[config.mk]
export PLATFORM = asap7
export DESIGN_NAME = ieee32float_subtractor
export DESIGN_NICKNAME = d
export VERILOG_FILES = /design/src/rtl/ieee32_pkg.sv /design/src/rtl/lzc28.sv /design/src/rtl/ieee32float_subtractor.sv
export SDC_FILE = /design/constraint.sdc
export NUM_CORES = 1
export LEC_CHECK = 0
export BUFFER_PORTS_ARGS = -buffer_cell BUFx2_ASAP7_75t_R
export CAP_MARGIN = 20
export CORE_ASPECT_RATIO = 0.9
export CORE_MARGIN = 1
export CORE_UTILIZATION = 40
export CORNER = TC
export DETAILED_ROUTE_END_ITERATION = 8
export GPL_TIMING_DRIVEN = 0
export PLACE_DENSITY = 0.67
export SYNTH_ARGS = -nofsm -noshare
export SYNTH_HDL_FRONTEND = slang
export SYNTH_SLANG_ARGS = --single-unit
[constraint.sdc]
# times in ps, capacitances in fF
create_clock -name clk -period 964 [get_ports clk]
set_clock_uncertainty 20 [all_clocks]
set_input_delay 192.8 -clock clk [delete_from_list [all_inputs] [get_ports clk]]
set_output_delay 192.8 -clock clk [all_outputs]
set_load 2 [all_outputs]
[src/rtl/ieee32_pkg.sv]
// Shared binary32 field widths, special-value constants and the subtractor
// FSM state type.
package ieee32_pkg;

  localparam int unsigned WORD_W = 32;
  localparam int unsigned EXP_W  = 8;
  localparam int unsigned MANT_W = 23;
  localparam int unsigned EXT_W  = 27;  // hidden bit + 23 fraction + guard/round/sticky
  localparam int unsigned SUM_W  = 28;  // EXT_W plus carry-out

  localparam logic [WORD_W-1:0] NAN_VAL  = 32'hFFFF_FFFF;
  localparam logic [EXP_W-1:0]  EXP_ONES = 8'hFF;

  typedef enum logic [2:0] {
    IDLE,
    ALIGN,
    ADD,
    NORM,
    ROUND,
    DONE
  } state_t;

endpackage

[src/rtl/lzc28.sv]
// Combinational leading-zero counter for the 28-bit sum; an all-zero input
// returns 28.
module lzc28 (
  input  logic [27:0] din,
  output logic [4:0]  count
);

  always_comb begin
    count = 5'd28;
    // Ascending scan: the highest set bit is the last to overwrite.
    for (int unsigned i = 0; i < 28; i++) begin
      if (din[i]) count = 5'(27 - i);
    end
  end

endmodule

[src/rtl/ieee32float_subtractor.sv]
// Multi-cycle binary32 subtractor (s = a - b): align, add, normalise and
// round-to-nearest-even, with a valid/ready handshake on both sides.
module ieee32float_subtractor
  import ieee32_pkg::*;
(
  input  logic        clk,
  input  logic        rst_n,
  input  logic        in_valid,
  output logic        in_ready,
  input  logic [31:0] a,
  input  logic [31:0] b,
  output logic        out_valid,
  input  logic        out_ready,
  output logic [31:0] s
);

  state_t              state_q, state_d;
  logic                in_ready_q, in_ready_d;
  logic                out_valid_q, out_valid_d;
  logic [WORD_W-1:0]   s_q, s_d;
  logic [WORD_W-1:0]   x_q, x_d, y_q, y_d;
  logic                sign_q, sign_d;
  logic signed [9:0]   exp_q, exp_d;
  logic [EXT_W-1:0]    mag_l_q, mag_l_d, mag_s_q, mag_s_d;
  logic                sub_q, sub_d;
  logic [SUM_W-1:0]    sum_q, sum_d;
  logic [EXT_W-1:0]    nm_q, nm_d;
  logic                zero_q, zero_d;

  // Special-operand detection on the raw inputs, with b already negated
  logic [WORD_W-1:0] bn;
  logic              a_inf, a_nan, b_inf, b_nan, special_in;
  logic [WORD_W-1:0] special_res;

  always_comb begin
    bn          = {~b[31], b[30:0]};
    a_inf       = (a[30:23] == EXP_ONES) && (a[22:0] == '0);
    a_nan       = (a[30:23] == EXP_ONES) && (a[22:0] != '0);
    b_inf       = (bn[30:23] == EXP_ONES) && (bn[22:0] == '0);
    b_nan       = (bn[30:23] == EXP_ONES) && (bn[22:0] != '0);
    special_in  = (a[30:23] == EXP_ONES) || (bn[30:23] == EXP_ONES);
    special_res = NAN_VAL;
    if (a_nan || b_nan)               special_res = NAN_VAL;
    else if (a_inf && b_inf)          special_res = (a[31] == bn[31]) ? {a[31], EXP_ONES, 23'h0} : NAN_VAL;
    else if (a_inf)                   special_res = {a[31], EXP_ONES, 23'h0};
    else if (b_inf)                   special_res = {bn[31], EXP_ONES, 23'h0};
  end

  // ALIGN: denormals become zero mantissas; the smaller operand is shifted right
  logic [23:0] x_man, y_man, man_l, man_s;
  logic [7:0]  exp_l, exp_s, diff;
  logic        x_ge, al_sign;
  logic [49:0] shifted;
  logic [EXT_W-1:0] al_small;

  always_comb begin
    x_man   = (x_q[30:23] == '0) ? '0 : {1'b1, x_q[22:0]};
    y_man   = (y_q[30:23] == '0) ? '0 : {1'b1, y_q[22:0]};
    x_ge    = {x_q[30:23], x_man} >= {y_q[30:23], y_man};
    man_l   = x_ge ? x_man : y_man;
    man_s   = x_ge ? y_man : x_man;
    exp_l   = x_ge ? x_q[30:23] : y_q[30:23];
    exp_s   = x_ge ? y_q[30:23] : x_q[30:23];
    al_sign = x_ge ? x_q[31] : y_q[31];
    diff    = exp_l - exp_s;
    shifted = {man_s, 26'b0} >> diff;
    if (diff >= 8'd26) al_small = {26'b0, |man_s};
    else               al_small = {shifted[49:24], |shifted[23:0]};
  end

  // NORM: carry-out shifts right; otherwise bring the leading one to bit 26
  logic [4:0]        lz, shamt;
  logic [SUM_W-1:0]  sum_sh;
  logic signed [9:0] nrm_exp;
  logic [EXT_W-1:0]  nrm_mant;

  lzc28 u_lzc (
    .din   (sum_q),
    .count (lz)
  );

  always_comb begin
    shamt    = lz - 5'd1;
    sum_sh   = sum_q << shamt;
    nrm_exp  = exp_q;
    nrm_mant = sum_sh[EXT_W-1:0];
    if (sum_q[27]) begin
      nrm_exp  = exp_q + 10'sd1;
      nrm_mant = {sum_q[27:2], |sum_q[1:0]};
    end else begin
      nrm_exp  = exp_q - $signed({5'b0, shamt});
    end
  end

  // ROUND: nearest-even on guard/round/sticky, then range checks
  logic              round_up;
  logic [24:0]       m25;
  logic signed [9:0] rnd_exp;
  logic [22:0]       rnd_mant;
  logic [WORD_W-1:0] rnd_res;

  always_comb begin
    round_up = nm_q[2] & (nm_q[1] | nm_q[0] | nm_q[3]);
    m25      = {1'b0, nm_q[26:3]} + {24'b0, round_up};
    rnd_exp  = exp_q + $signed({9'b0, m25[24]});
    rnd_mant = m25[24] ? m25[23:1] : m25[22:0];
    if (zero_q)                 rnd_res = '0;
    else if (rnd_exp >= 10'sd255) rnd_res = {sign_q, EXP_ONES, 23'h0};
    else if (rnd_exp <= 10'sd0)   rnd_res = {sign_q, 31'h0};
    else                        rnd_res = {sign_q, rnd_exp[7:0], rnd_mant};
  end

  always_comb begin
    state_d     = state_q;
    in_ready_d  = in_ready_q;
    out_valid_d = out_valid_q;
    s_d         = s_q;
    x_d         = x_q;
    y_d         = y_q;
    sign_d      = sign_q;
    exp_d       = exp_q;
    mag_l_d     = mag_l_q;
    mag_s_d     = mag_s_q;
    sub_d       = sub_q;
    sum_d       = sum_q;
    nm_d        = nm_q;
    zero_d      = zero_q;
    unique case (state_q)
      IDLE: begin
        if (in_valid && in_ready_q) begin
          x_d        = a;
          y_d        = bn;
          in_ready_d = 1'b0;
          if (special_in) begin
            s_d         = special_res;
            out_valid_d = 1'b1;
            state_d     = DONE;
          end else begin
            state_d     = ALIGN;
          end
        end
      end
      ALIGN: begin
        sign_d  = al_sign;
        exp_d   = $signed({2'b00, exp_l});
        mag_l_d = {man_l, 3'b000};
        mag_s_d = al_small;
        sub_d   = x_q[31] ^ y_q[31];
        state_d = ADD;
      end
      ADD: begin
        sum_d   = sub_q ? ({1'b0, mag_l_q} - {1'b0, mag_s_q})
                        : ({1'b0, mag_l_q} + {1'b0, mag_s_q});
        state_d = NORM;
      end
      NORM: begin
        exp_d   = nrm_exp;
        nm_d    = nrm_mant;
        zero_d  = (sum_q == '0);
        state_d = ROUND;
      end
      ROUND: begin
        s_d         = rnd_res;
        out_valid_d = 1'b1;
        state_d     = DONE;
      end
      DONE: begin
        if (out_ready) begin
          out_valid_d = 1'b0;
          in_ready_d  = 1'b1;
          state_d     = IDLE;
        end
      end
      default: state_d = IDLE;
    endcase
  end

  always_ff @(posedge clk) begin
    if (!rst_n) begin
      state_q     <= IDLE;
      in_ready_q  <= 1'b1;
      out_valid_q <= 1'b0;
      s_q         <= '0;
      x_q         <= '0;
      y_q         <= '0;
      sign_q      <= 1'b0;
      exp_q       <= '0;
      mag_l_q     <= '0;
      mag_s_q     <= '0;
      sub_q       <= 1'b0;
      sum_q       <= '0;
      nm_q        <= '0;
      zero_q      <= 1'b0;
    end else begin
      state_q     <= state_d;
      in_ready_q  <= in_ready_d;
      out_valid_q <= out_valid_d;
      s_q         <= s_d;
      x_q         <= x_d;
      y_q         <= y_d;
      sign_q      <= sign_d;
      exp_q       <= exp_d;
      mag_l_q     <= mag_l_d;
      mag_s_q     <= mag_s_d;
      sub_q       <= sub_d;
      sum_q       <= sum_d;
      nm_q        <= nm_d;
      zero_q      <= zero_d;
    end
  end

  assign in_ready  = in_ready_q;
  assign out_valid = out_valid_q;
  assign s         = s_q;

endmodule

Word level (Yosys, flattened, before mapping)
Index checks and enable logic that the tools add are counted.
W data, S select, Z words.

storage, ports and cells
  register bits = 220
  output and inout bits = 34
  logic and storage cells = 135

cells by class
  add/subtract/negate cells = 8
  $lt $le $gt $ge = 4
  eq/ne operators = 11
  shift operators = 2
  mux-type cells = 63
  bitwise gates (word level) = 5
  reductions and logical operators = 28

operator list
  kind                  number
  $mux W32              8
  $mux W24              4
  $mux W5               16
  $pmux W32 S2          1
  $mux W31              2
  $mux W27              2
  $shr A50 B8 Y50       1
  $reduce_or A24 Y1     2
  $logic_not A23 Y1     2
  $reduce_bool A23 Y1   2
  $ge A32 B32 Y1        1
  $mux W4               8
  $add A27 B27 Y28      1
  $logic_not A28 Y1     1
  $mux W28              1
  $shl A28 B5 Y27       1
  $sub A27 B27 Y28      1
  $add A24 B1 Y25       1
  $mux W23              1
  $mux W3               7
  $pmux W10 S2          1
  $pmux W3 S6           1
  $eq A8 B8 Y1 const B  2
  $logic_not A8 Y1      2
  31 further kinds      52

Depth between registers and ports, before layout
Gate-level depths: netlist of the first run.

  depth after elaboration = 32
  mapped depth = 25
  gate-level depth less buffers = 23

Modules after synthesis
A second synthesis of the first run with hierarchy kept.

unflattened totals
  cell total of the unflattened synthesis = 2449
  area, all modules = 283.187 sq um

modules (own cells, without submodules)
  module                  times used  cells an instance  area each (sq um)  sequential area each (sq um)
  ieee32float_subtractor  1           2387               277.807            64.152
  lzc28                   1           62                 5.380              0.000

Worst setup path before layout of the first run
Ideal clock, no wire load.

  kind = register to register
  start = register nm_q[5]
  end = register s_q[14] (netlist: s[14])
  setup time = 20.1 ps
  data arrival time = 783.1 ps
  data required time = 923.9 ps
  slack = 140.8 ps
  cell stages (with the launch flop) = 20
  buffers on the path = 2
  clock period less this slack = 823.2 ps
  cell sequence = DFFHQNx1 OR5x1 OR5x1 OR5x1 OR3x1 OR3x1 OR3x1 OR3x1 OR3x1 OR3x1 OR3x1 OR2x2 OR3x1 XNOR2x1 AO21x1 OR4x1 BUFx3 BUFx6f OAI21x1 OA211x2

on the way
  longest elaborated chain between the ends = 7

ends and longest elaborated chain
  item                      RTL line                       source
  start: declaration        ieee32float_subtractor.sv:27   logic [EXT_W-1:0] nm_q, nm_d;
  start signal: assignment  ieee32float_subtractor.sv:207  nm_q <= nm_d;
  $add A24 B1 Y25 *         ieee32float_subtractor.sv:104  m25 = {1'b0, nm_q[26:3]} + {24'b0, round_up};
  $add A10 B2 Y10           ieee32float_subtractor.sv:105  rnd_exp = exp_q + $signed({9'b0, m25[24]});
  $le A10 B1 Y1             ieee32float_subtractor.sv:109  else if (rnd_exp <= 10'sd0) rnd_res = {sign_q, 31'h0};
  $mux W31                  ieee32float_subtractor.sv:109
  $mux W31 *                ieee32float_subtractor.sv:108  else if (rnd_exp >= 10'sd255) rnd_res = {sign_q, EXP_ONES, 23'h0};
  $mux W32 *                ieee32float_subtractor.sv:107  if (zero_q) rnd_res = '0;
  $pmux W32 S2 *            ieee32float_subtractor.sv:128  unique case (state_q)
  end signal: assignment    ieee32float_subtractor.sv:183  s_q <= '0;
  end signal: assignment    ieee32float_subtractor.sv:198  s_q <= s_d;
  end: declaration          ieee32float_subtractor.sv:20   logic [WORD_W-1:0] s_q, s_d;

Every way passes the cells marked *; elsewhere a longest branch is shown, timed or not.
A chain may end at the register's enable or synchronous reset.

Worst setup path after layout of the first run
  start = register x_q[29]
  end = register mag_s_q[0]

on the way
  longest elaborated chain between the ends = 8

ends and longest elaborated chain
  item                        RTL line                                                    source
  start: declaration          ieee32float_subtractor.sv:21                                logic [WORD_W-1:0] x_q, x_d, y_q, y_d;
  start signal: assignment    ieee32float_subtractor.sv:184                               x_q <= '0;
  start signal: assignment    ieee32float_subtractor.sv:199                               x_q <= x_d;
  $logic_not A8 Y1            ieee32float_subtractor.sv:57                                x_man = (x_q[30:23] == '0) ? '0 : {1'b1, x_q[22:0]};
  $mux W24                    ieee32float_subtractor.sv:57
  $ge A32 B32 Y1              ieee32float_subtractor.sv:59                                x_ge = {x_q[30:23], x_man} >= {y_q[30:23], y_man};
  $mux W8 (on tied branches)  ieee32float_subtractor.sv:62, ieee32float_subtractor.sv:63
  $sub A8 B8 Y8               ieee32float_subtractor.sv:65                                diff = exp_l - exp_s;
  $shr A50 B8 Y50             ieee32float_subtractor.sv:66                                shifted = {man_s, 26'b0} >> diff;
  $reduce_or A24 Y1           ieee32float_subtractor.sv:68                                else al_small = {shifted[49:24], |shifted[23:0]};
  $mux W27 *                  ieee32float_subtractor.sv:67                                if (diff >= 8'd26) al_small = {26'b0, |man_s};
  end signal: assignment      ieee32float_subtractor.sv:204                               mag_s_q <= mag_s_d;
  end: declaration            ieee32float_subtractor.sv:24                                logic [EXT_W-1:0] mag_l_q, mag_l_d, mag_s_q, mag_s_d;

Marked as above.

==> impl_metrics.py, run 1 <==
metrics = {
    "timing": {
        "hold_violations": 0,
        "relSlewSlack_pct": 67.8,
        "max_freq_mhz": 1100,
        "setup-violations-final": 0,
        "slew_violations": 0,
        "period_minus_slack_ps": 906,
        "fin_ws_ps": 58.5,
        "min_period_over_period_pct": 93.9,
        "rsz0062_at_grt": "false",
        "tns_ps": 0,
        "worst_pin_slew_ps": 103,
    },
    "drt": {
        "dr.first_iter.drc_count": 659,
        "via_count": 23900,
        "drt-m2-wl_um": 2870,
        "wl_um": 7970,
        "antenna_left": 0,
        "wl_per_cell_um": 2.93,
        "wl_m3_um": 3890,
        "wl_m4_um": 965,
        "via_per_inst": 8.78,
        "drc_errors": 0,
        "firstDrtPassIters": 4,
    },
    "placed_design": {
        "place.gp.congestion": 0.675,
        "port_buffers": 101,
        "hpwl_um": 6460,
        "place_inst": 2701,
        "postPlaceCellArea_um2": 290,
        "preCtsSetupSlack_ps": 80.4,
    },
    "final_layout": {
        "layout_commonest_cell": "BUFx2",
        "multiInputGateArea_um2": 188,
        "instances_no_fill": 2724,
        "drive_gt1_share_pct": 41.1,
        "fin_area_um2": 296,
        "nFillCells": 3437,
        "mostFrequentLayoutCells": "BUFx2, OA211x2, DFFHQNx1, NAND2x1, INVx1",
        "syn_to_final_growth_pct": 7.36,
        "regArea_um2": 64.2,
        "final_nets": 2556,
        "antenna_cells": 0,
    },
    "worst_hold_path": {
        "min-delay-path-class": "flop to flop",
    },
    "clock_tree": {
        "h-tree-depth": 1,
        "cts_resized": 0,
        "clockBufferDepth": 3,
        "clk-insertion-delay-late_ps": 86,
        "cts_setup_buffers": 0,
        "hold_buffers": 0,
        "cts_buffers": 15,
        "cts_tree": "done",
        "clk_pin_slew_ps": 17,
        "cts_root_buf": "BUFx8",
        "clkSinkCount": 220,
    },
    "setup_path": {
        "path_buf_inv": 6,
        "cp-start-kind": "flop",
        "cp.required_ps": 1020,
        "cp_max_fo": 10,
        "slowest_delay_ps": 50,
        "arrival_ps": 961,
        "path_common_cell": "BUFx2",
        "path_cells": "BUFx2, AND4x1, BUFx2, BUFx2, AOI21x1, OA21x2, AO221x1, AO33x2, AO32x1, AO21x1, BUFx2, AOI21x1, BUFx2, OA211x2, AND2x2, OA31x2, BUFx2, AOI211x1, AO221x1, OR3x1, OR4x1, OA211x2, AO211x2, AO32x1",
        "worstSetupPathType": "flop to flop",
        "cp-end-kind": "flop",
        "critPathSlowestCell": "DFFHQNx1",
        "critPathTopFamily": "compound AO/OA/AOI/OAI gates",
    },
    "synth": {
        "netlist_area_um2": 276,
        "synthArstFlopShare_pct": 0,
        "syn_inst": 2369,
        "yosys_warnings": 1,
        "synth_nets": 2438,
        "synth-seq-area-share_pct": 23.2,
        "synthFlopType": "DFFHQNx1",
        "syn_avg_cell_area_um2": 0.117,
        "ys_ff_latch": 220,
        "ys_types": 40,
    },
    "global_routing": {
        "grtUsageTotal_pct": 11.5,
        "grt_max_degree": 23,
        "grt_overflow": 0,
        "grt_pass1_wl_um": 11800,
        "grt_pass1_vias": 20900,
    },
    "floorplan": {
        "die_h_um": 26.9,
        "start_util_pct": 40.2,
        "die_w_um": 29.7,
        "core_area_um2": 687,
        "rows": 92,
        "ios": 102,
        "die-area_um2": 799,
    },
    "run_status": {
        "status": "complete, no violations",
    },
    "flow_run": {
        "cap_violations": 0,
    },
}
-- cells by family after synthesis --
kind of cell	Yosys count	synth area share (%)
buffers and inverters	409	8.70
flip-flops	220	23.2
AND/OR/NAND/NOR	791	26.0
adder cells (fa/ha/maj)	36	1.74
AO/OA/AOI/OAI	811	34.4
XOR/XNOR	102	5.93
-- cell usage after synthesis (15+ instances only) --
| library cell | number | area share [%] |
|---|---|---|
| MAJx2 | 35 | 1.7 |
| DFFHQNx1 | 220 | 23 |
| OR3x1 | 106 | 3.4 |
| XOR2x2 | 27 | 1.6 |
| AO21x1 | 172 | 5.5 |
| XNOR2x2 | 74 | 4.3 |
| AO221x1 | 44 | 2.3 |
| NAND2x1 | 212 | 6.7 |
| INVx1 | 210 | 3.3 |
| AND4x1 | 60 | 2.2 |
| AOI21x1 | 52 | 2.2 |
| OR4x1 | 60 | 2.2 |
| OR2x2 | 82 | 2.6 |
| AOI211x1 | 21 | 1.3 |
| BUFx2 | 193 | 5.1 |
| OA21x2 | 106 | 3.9 |
| AND3x1 | 98 | 3.1 |
| OA211x2 | 261 | 11 |
| OAI22x1 | 20 | 1.1 |
| AND2x2 | 88 | 2.8 |
| AO32x1 | 15 | 0.63 |
| OAI21x1 | 64 | 2.7 |
| NOR2x1 | 62 | 2.0 |
-- flip-flops by register name (all words and copies together), names as in the netlist --
register and cells:
in_ready 1, exp_q 10, sub_q 1, state_q 3
zero_q 1, sign_q 1, x_q 32, s 32
y_q 32, sum_q 28, out_valid 1, mag_l_q 24
mag_s_q 27, nm_q 27
-- final timing paths --
path	from	end	slack (ps)	cells past startpoint
max	x_q[29]	mag_s_q[0]	58	24
min reg2reg	s[26]	s[26]	39	1
max reg2reg	x_q[29]	mag_s_q[0]	58	24
min	s[26]	s[26]	39	1
-- area by class of cell --
type                            count  area share, %
Multi-Input combinational cell   1740           63.4
Sequential cell                   220           21.6
Buffer                            199           5.00
Inverter                          210           3.10
Timing Repair Buffer              101           2.48
Tap cell                          231           2.27
Clock buffer                       22           1.99
Clock inverter                      1          0.108
-- per-stage QoR --
step / utilization (%) / hold WS, ps
after floorplan: - / 36.0
after global placement: 42.2 / 38.7
after detailed placement: 42.2 / 38.8
after CTS: 43.2 / 38.8
after global routing: 43.2 / 42.1
final: 43.2 / 39.4
-- per-layer routing --
metal | vias up | part of all wire (%) | track usage, %
M7 | - | 0 | 0
M3 | 1905 | 49 | 23.8
M1 | 8790 | - | -
M2 | 13000 | 36 | 26.5
M4 | 212 | 12 | 3.05
M5 | 6 | 3.0 | 2.34
M6 | 0 | 0.038 | 0
Power of run 1 is not shown: default switching activity piles up to over one toggle a cycle in this logic, so the estimate is an artifact.
==> run 2, diff against run 1 <==
--- a/config.mk
+++ b/config.mk
@@ -8,7 +8,7 @@
 export BUFFER_PORTS_ARGS = -buffer_cell BUFx2_ASAP7_75t_R
 export CAP_MARGIN = 20
 export CORE_ASPECT_RATIO = 0.9
-export CORE_MARGIN = 1
+export CORE_MARGIN = 2
 export CORE_UTILIZATION = 40
 export CORNER = TC
 export DETAILED_ROUTE_END_ITERATION = 8
==> impl_metrics.py, run 2 (synthesis results as in run 1) <==
metrics = {
    "setup_path": {
        "cp.required_ps": 1020,
        "cp_max_fo": 10,
        "path_common_cell": "BUFx2",
        "cp-end-kind": "flop",
        "r2r_cells": 24,
        "worstReg2RegStart": "x_q[29]",
        "cp-start-kind": "flop",
        "path_cells": "BUFx2, AND4x1, BUFx2, BUFx2, AOI21x1, OA21x2, AO221x1, AO33x2, AO32x1, AO21x1, BUFx2, AOI21x1, BUFx2, OA211x2, AND2x2, OA31x2, BUFx2, AOI211x1, AO221x1, OR3x1, OR4x1, OA211x2, AO211x2, AO32x1",
        "slowest_delay_ps": 50,
        "critPathSlowestCell": "AO221x1",
        "arrival_ps": 976,
        "reg2reg_setup_slack_ps": 44,
        "r2r_end": "mag_s_q[0]",
        "worstSetupPathType": "flop to flop",
    },
    "floorplan": {
        "die-area_um2": 917,
        "start_util_pct": 40.7,
        "rows": 91,
        "ios": 102,
        "die_h_um": 28.9,
        "die_w_um": 31.7,
        "core_area_um2": 678,
    },
    "drt": {
        "antenna_left": 0,
        "wl_m4_um": 998,
        "top_layer_used": "M7",
        "drc_errors": 0,
        "dr.first_iter.drc_count": 750,
        "drt-m2-wl_um": 2870,
        "via_per_inst": 8.82,
        "wl_m3_um": 3990,
        "firstDrtPassIters": 4,
        "wl_per_cell_um": 2.97,
        "via_count": 24000,
        "wl_um": 8090,
    },
    "clock_tree": {
        "cts_setup_buffers": 0,
        "hold_buffers": 0,
        "cts_resized": 0,
        "clkSinkCount": 220,
        "clockBufferDepth": 3,
        "clk_pin_slew_ps": 17,
        "cts_root_buf": "BUFx8",
        "clk-insertion-delay-late_ps": 88,
        "h-tree-depth": 1,
        "cts_buffers": 15,
        "cts_tree": "done",
    },
    "timing": {
        "rsz0062_at_grt": "false",
        "period_minus_slack_ps": 920,
        "slew_violations": 0,
        "max_freq_mhz": 1090,
        "min_period_over_period_pct": 95.4,
        "setup-violations-final": 0,
        "tns_ps": 0,
        "worst_pin_slew_ps": 98.1,
        "hold_violations": 0,
        "relSlewSlack_pct": 69.3,
    },
    "worst_hold_path": {
        "min_delay_path_depth": 1,
        "hold_end": "s[26]",
        "worstHoldStart": "s[26]",
        "min-delay-path-class": "flop to flop",
    },
    "final_layout": {
        "final_nets": 2556,
        "nFillCells": 3315,
        "antenna_cells": 0,
        "syn_to_final_growth_pct": 7.45,
        "drive_gt1_share_pct": 41.1,
        "layout_commonest_cell": "BUFx2",
        "mostFrequentLayoutCells": "BUFx2, OA211x2, DFFHQNx1, NAND2x1, INVx1",
    },
    "placed_design": {
        "port_buffers": 101,
        "place.gp.congestion": 0.679,
        "hpwl_um": 6550,
    },
    "global_routing": {
        "grt_pass1_wl_um": 11900,
        "grtUsageTotal_pct": 10.1,
        "grt_pass1_vias": 20900,
        "grt_overflow": 0,
        "grt_max_degree": 23,
    },
    "flow_run": {
        "cap_violations": 0,
    },
    "run_status": {
        "status": "complete, no violations",
    },
}
## run 2: final cells by class
type | instances | area (µm²) | share of cell area [%]
timing repair buffer | 101 | 7.36 | 2.48
clock buffer | 22 | 6.33 | 2.13
inverter | 210 | 9.19 | 3.10
buffer | 199 | 14.8 | 5.00
clock inverter | 2 | 0.219 | 0.0737
multi-input combinational | 1740 | 188 | 63.3
tap | 228 | 6.65 | 2.24
sequential | 220 | 64.2 | 21.6
## run 2: worst max-delay path by stage
stage	start	endpoint	slack (ps)	depth (start not counted)
finish	x_q[29]	mag_s_q[0]	44	24
global route	x_q[29]	mag_s_q[0]	36	24
CTS	x_q[29]	mag_s_q[0]	66	24
detailed placement	x_q[29]	mag_s_q[0]	73	24
global placement	x_q[29]	mag_s_q[0]	79	24
floorplan	nm_q[5]	s[14]	141	19
## run 2: metal layers
metal  up-vias  global-route usage [%]
M1        8792                       -
M7           -                  0.0611
M3        1937                    21.2
M4         246                    2.69
M5          10                    1.82
M6           2                  0.0332
M2       13000                    23.2
## run 2: critical path: cells and delay by family, from the launching register on
family / cells / cell delay (ps)
flops: 1 / 50
compound gates: 14 / 468
buf+inv: 6 / 220
simple gates: 4 / 137
## run 2: stage by stage
| step | std cells | util [%] | worst slack, ps | instance area, µm² | hold slack [ps] |
|---|---|---|---|---|---|
| after global placement | 2698 | 42.8 | 78.9 | 290 | 38.6 |
| after CTS | 2722 | 43.7 | 66.2 | 297 | 38.6 |
| after detailed placement | 2698 | 42.8 | 72.9 | 290 | 38.0 |
| final | 2722 | 43.7 | 44.4 | 297 | 39.1 |
| after floorplan | 2369 | - | 141 | 276 | 36.0 |
| after global routing | 2722 | 43.7 | 36.0 | 297 | 40.3 |
Power of run 2 is left out for the same reason.
==> run 3, diff against run 2 <==
--- a/config.mk
+++ b/config.mk
@@ -14,6 +14,7 @@
 export DETAILED_ROUTE_END_ITERATION = 8
 export GPL_TIMING_DRIVEN = 0
 export PLACE_DENSITY = 0.67
+export REMOVE_ABC_BUFFERS = 1
 export SYNTH_ARGS = -nofsm -noshare
 export SYNTH_HDL_FRONTEND = slang
 export SYNTH_SLANG_ARGS = --single-unit
==> impl_metrics.py, run 3 (synthesis results as in run 1) <==
metrics = {
    "run_status": {
        "status": "complete, no violations",
    },
    "clock_tree": {
        "clk-insertion-delay-late_ps": 85,
        "hold_buffers": 0,
        "cts_root_buf": "BUFx8",
        "clockBufferDepth": 3,
        "cts_tree": "done",
        "clk_pin_slew_ps": 15,
        "h-tree-depth": 1,
        "clkSinkCount": 220,
        "cts_buffers": 15,
    },
    "drt": {
        "via_per_inst": 8.59,
        "firstDrtPassIters": 6,
        "antenna_left": 0,
        "wl_um": 6440,
        "via_count": 22000,
        "drc_errors": 0,
        "wl_per_cell_um": 2.52,
        "dr.first_iter.drc_count": 671,
    },
    "global_routing": {
        "grt_pass1_vias": 19100,
        "grt_overflow": 0,
        "grtUsageTotal_pct": 8.01,
        "grt_pass1_wl_um": 9940,
        "grt_max_degree": 75,
    },
    "timing": {
        "min_period_over_period_pct": 97.9,
        "worst_pin_slew_ps": 293,
        "max_freq_mhz": 1060,
        "period_minus_slack_ps": 944,
        "setup-violations-final": 0,
        "hold_violations": 0,
        "tns_ps": 0,
        "rsz0062_at_grt": "false",
        "relSlewSlack_pct": 8.46,
        "slew_violations": 0,
    },
    "floorplan": {
        "ios": 102,
        "die_h_um": 28.9,
        "rows": 91,
        "start_util_pct": 40.7,
        "die-area_um2": 917,
        "die_w_um": 31.7,
        "core_area_um2": 678,
    },
    "flow_run": {
        "cap_violations": 0,
    },
    "setup_path": {
        "r2r_cells": 19,
        "cp.required_ps": 1018,
        "worstSetupPathType": "flop to flop",
        "r2r_end": "mag_s_q[0]",
        "worstReg2RegStart": "x_q[29]",
        "arrival_ps": 998,
        "crit_end": "mag_s_q[0]",
        "cp-start-kind": "flop",
        "reg2reg_setup_slack_ps": 20,
        "cp_max_fo": 38,
        "cp-end-kind": "flop",
        "startpoint": "x_q[29]",
    },
    "final_layout": {
        "fin_area_um2": 287,
        "syn_to_final_growth_pct": 4.08,
        "nFillCells": 3402,
        "final_nets": 2391,
        "mostFrequentLayoutCells": "OA211x2, DFFHQNx1, NAND2x1, INVx1, AO21x1",
        "post-route-util_pct": 42.4,
        "drive_gt1_share_pct": 37.2,
        "instances_no_fill": 2557,
        "layout_commonest_cell": "OA211x2",
        "antenna_cells": 0,
    },
    "placed_design": {
        "port_buffers": 101,
        "postPlaceCellArea_um2": 281,
        "place.gp.congestion": 0.585,
        "place_inst": 2522,
        "hpwl_um": 4950,
    },
    "worst_hold_path": {
        "min-delay-path-class": "flop to flop",
    },
}
run 3: cell types whose count changed in the layout (fill, tap and decap cells not counted), sizes merged:
| cell | change |
|---|---|
| BUF | -165 |
| INV | -1 |
| AO21 | +1 |
run 3: what timing repair did:
item	4_1_cts	5_1_grt
setup buffers	0	8
cloned	0	1
gates resized for setup	7	1
endpoints found under the setup margin	1	22
pin swaps	0	3
run 3: critical path, stage by stage, from the launching register on:
cell	delay (ps)
DFFHQNx1	85
AND4x2	83
AOI21x1	52
AO22x1	46
AOI211x1	19
AO32x1	30
AO221x1	27
AO21x1	47
AOI21x1	54
BUFx6f	40
OR4x1	40
AND5x1	27
AO31x2	59
OA211x2	83
OA21x2	29
OR3x1	28
OR4x1	40
OA211x2	40
AO211x2	25
AO32x1	32
run 3: layer usage:
metal	routed length, µm	GRT usage [%]
M7	0	0
M4	635	1.48
M3	3140	16.6
M6	0	0
M2	2540	19.6
M5	123	1.01
run 3: area by class of cell:
type	count	area, µm²	area share, %
tap	228	6.65	2.31
multi-input combinational	1741	188	65.5
clock buffer	23	5.04	1.76
sequential	220	64.2	22.3
timing repair buffer	134	14.0	4.86
inverter	210	9.20	3.20
clock inverter	1	0.0729	0.0254
run 3: worst min path at each step:
stage	endpoint	start	slack, ps	cells after the start
after floorplan	s[24]	s[24]	36	1
after global placement	s[24]	s[24]	39	1
after detailed placement	s[26]	s[26]	38	1
after CTS	s[26]	s[26]	39	1
after global routing	s[26]	s[26]	41	1
final	s[26]	s[26]	38	1
run 3: stage by stage:
step | hold WS, ps | setup WS [ps]
finish | 38.0 | 19.9
global route | 40.7 | 3.57
CTS | 38.7 | 8.56
global placement | 39.3 | -263
floorplan | 36.0 | -111
detailed placement | 38.1 | -52.3
Power of run 3 is left out for the same reason.
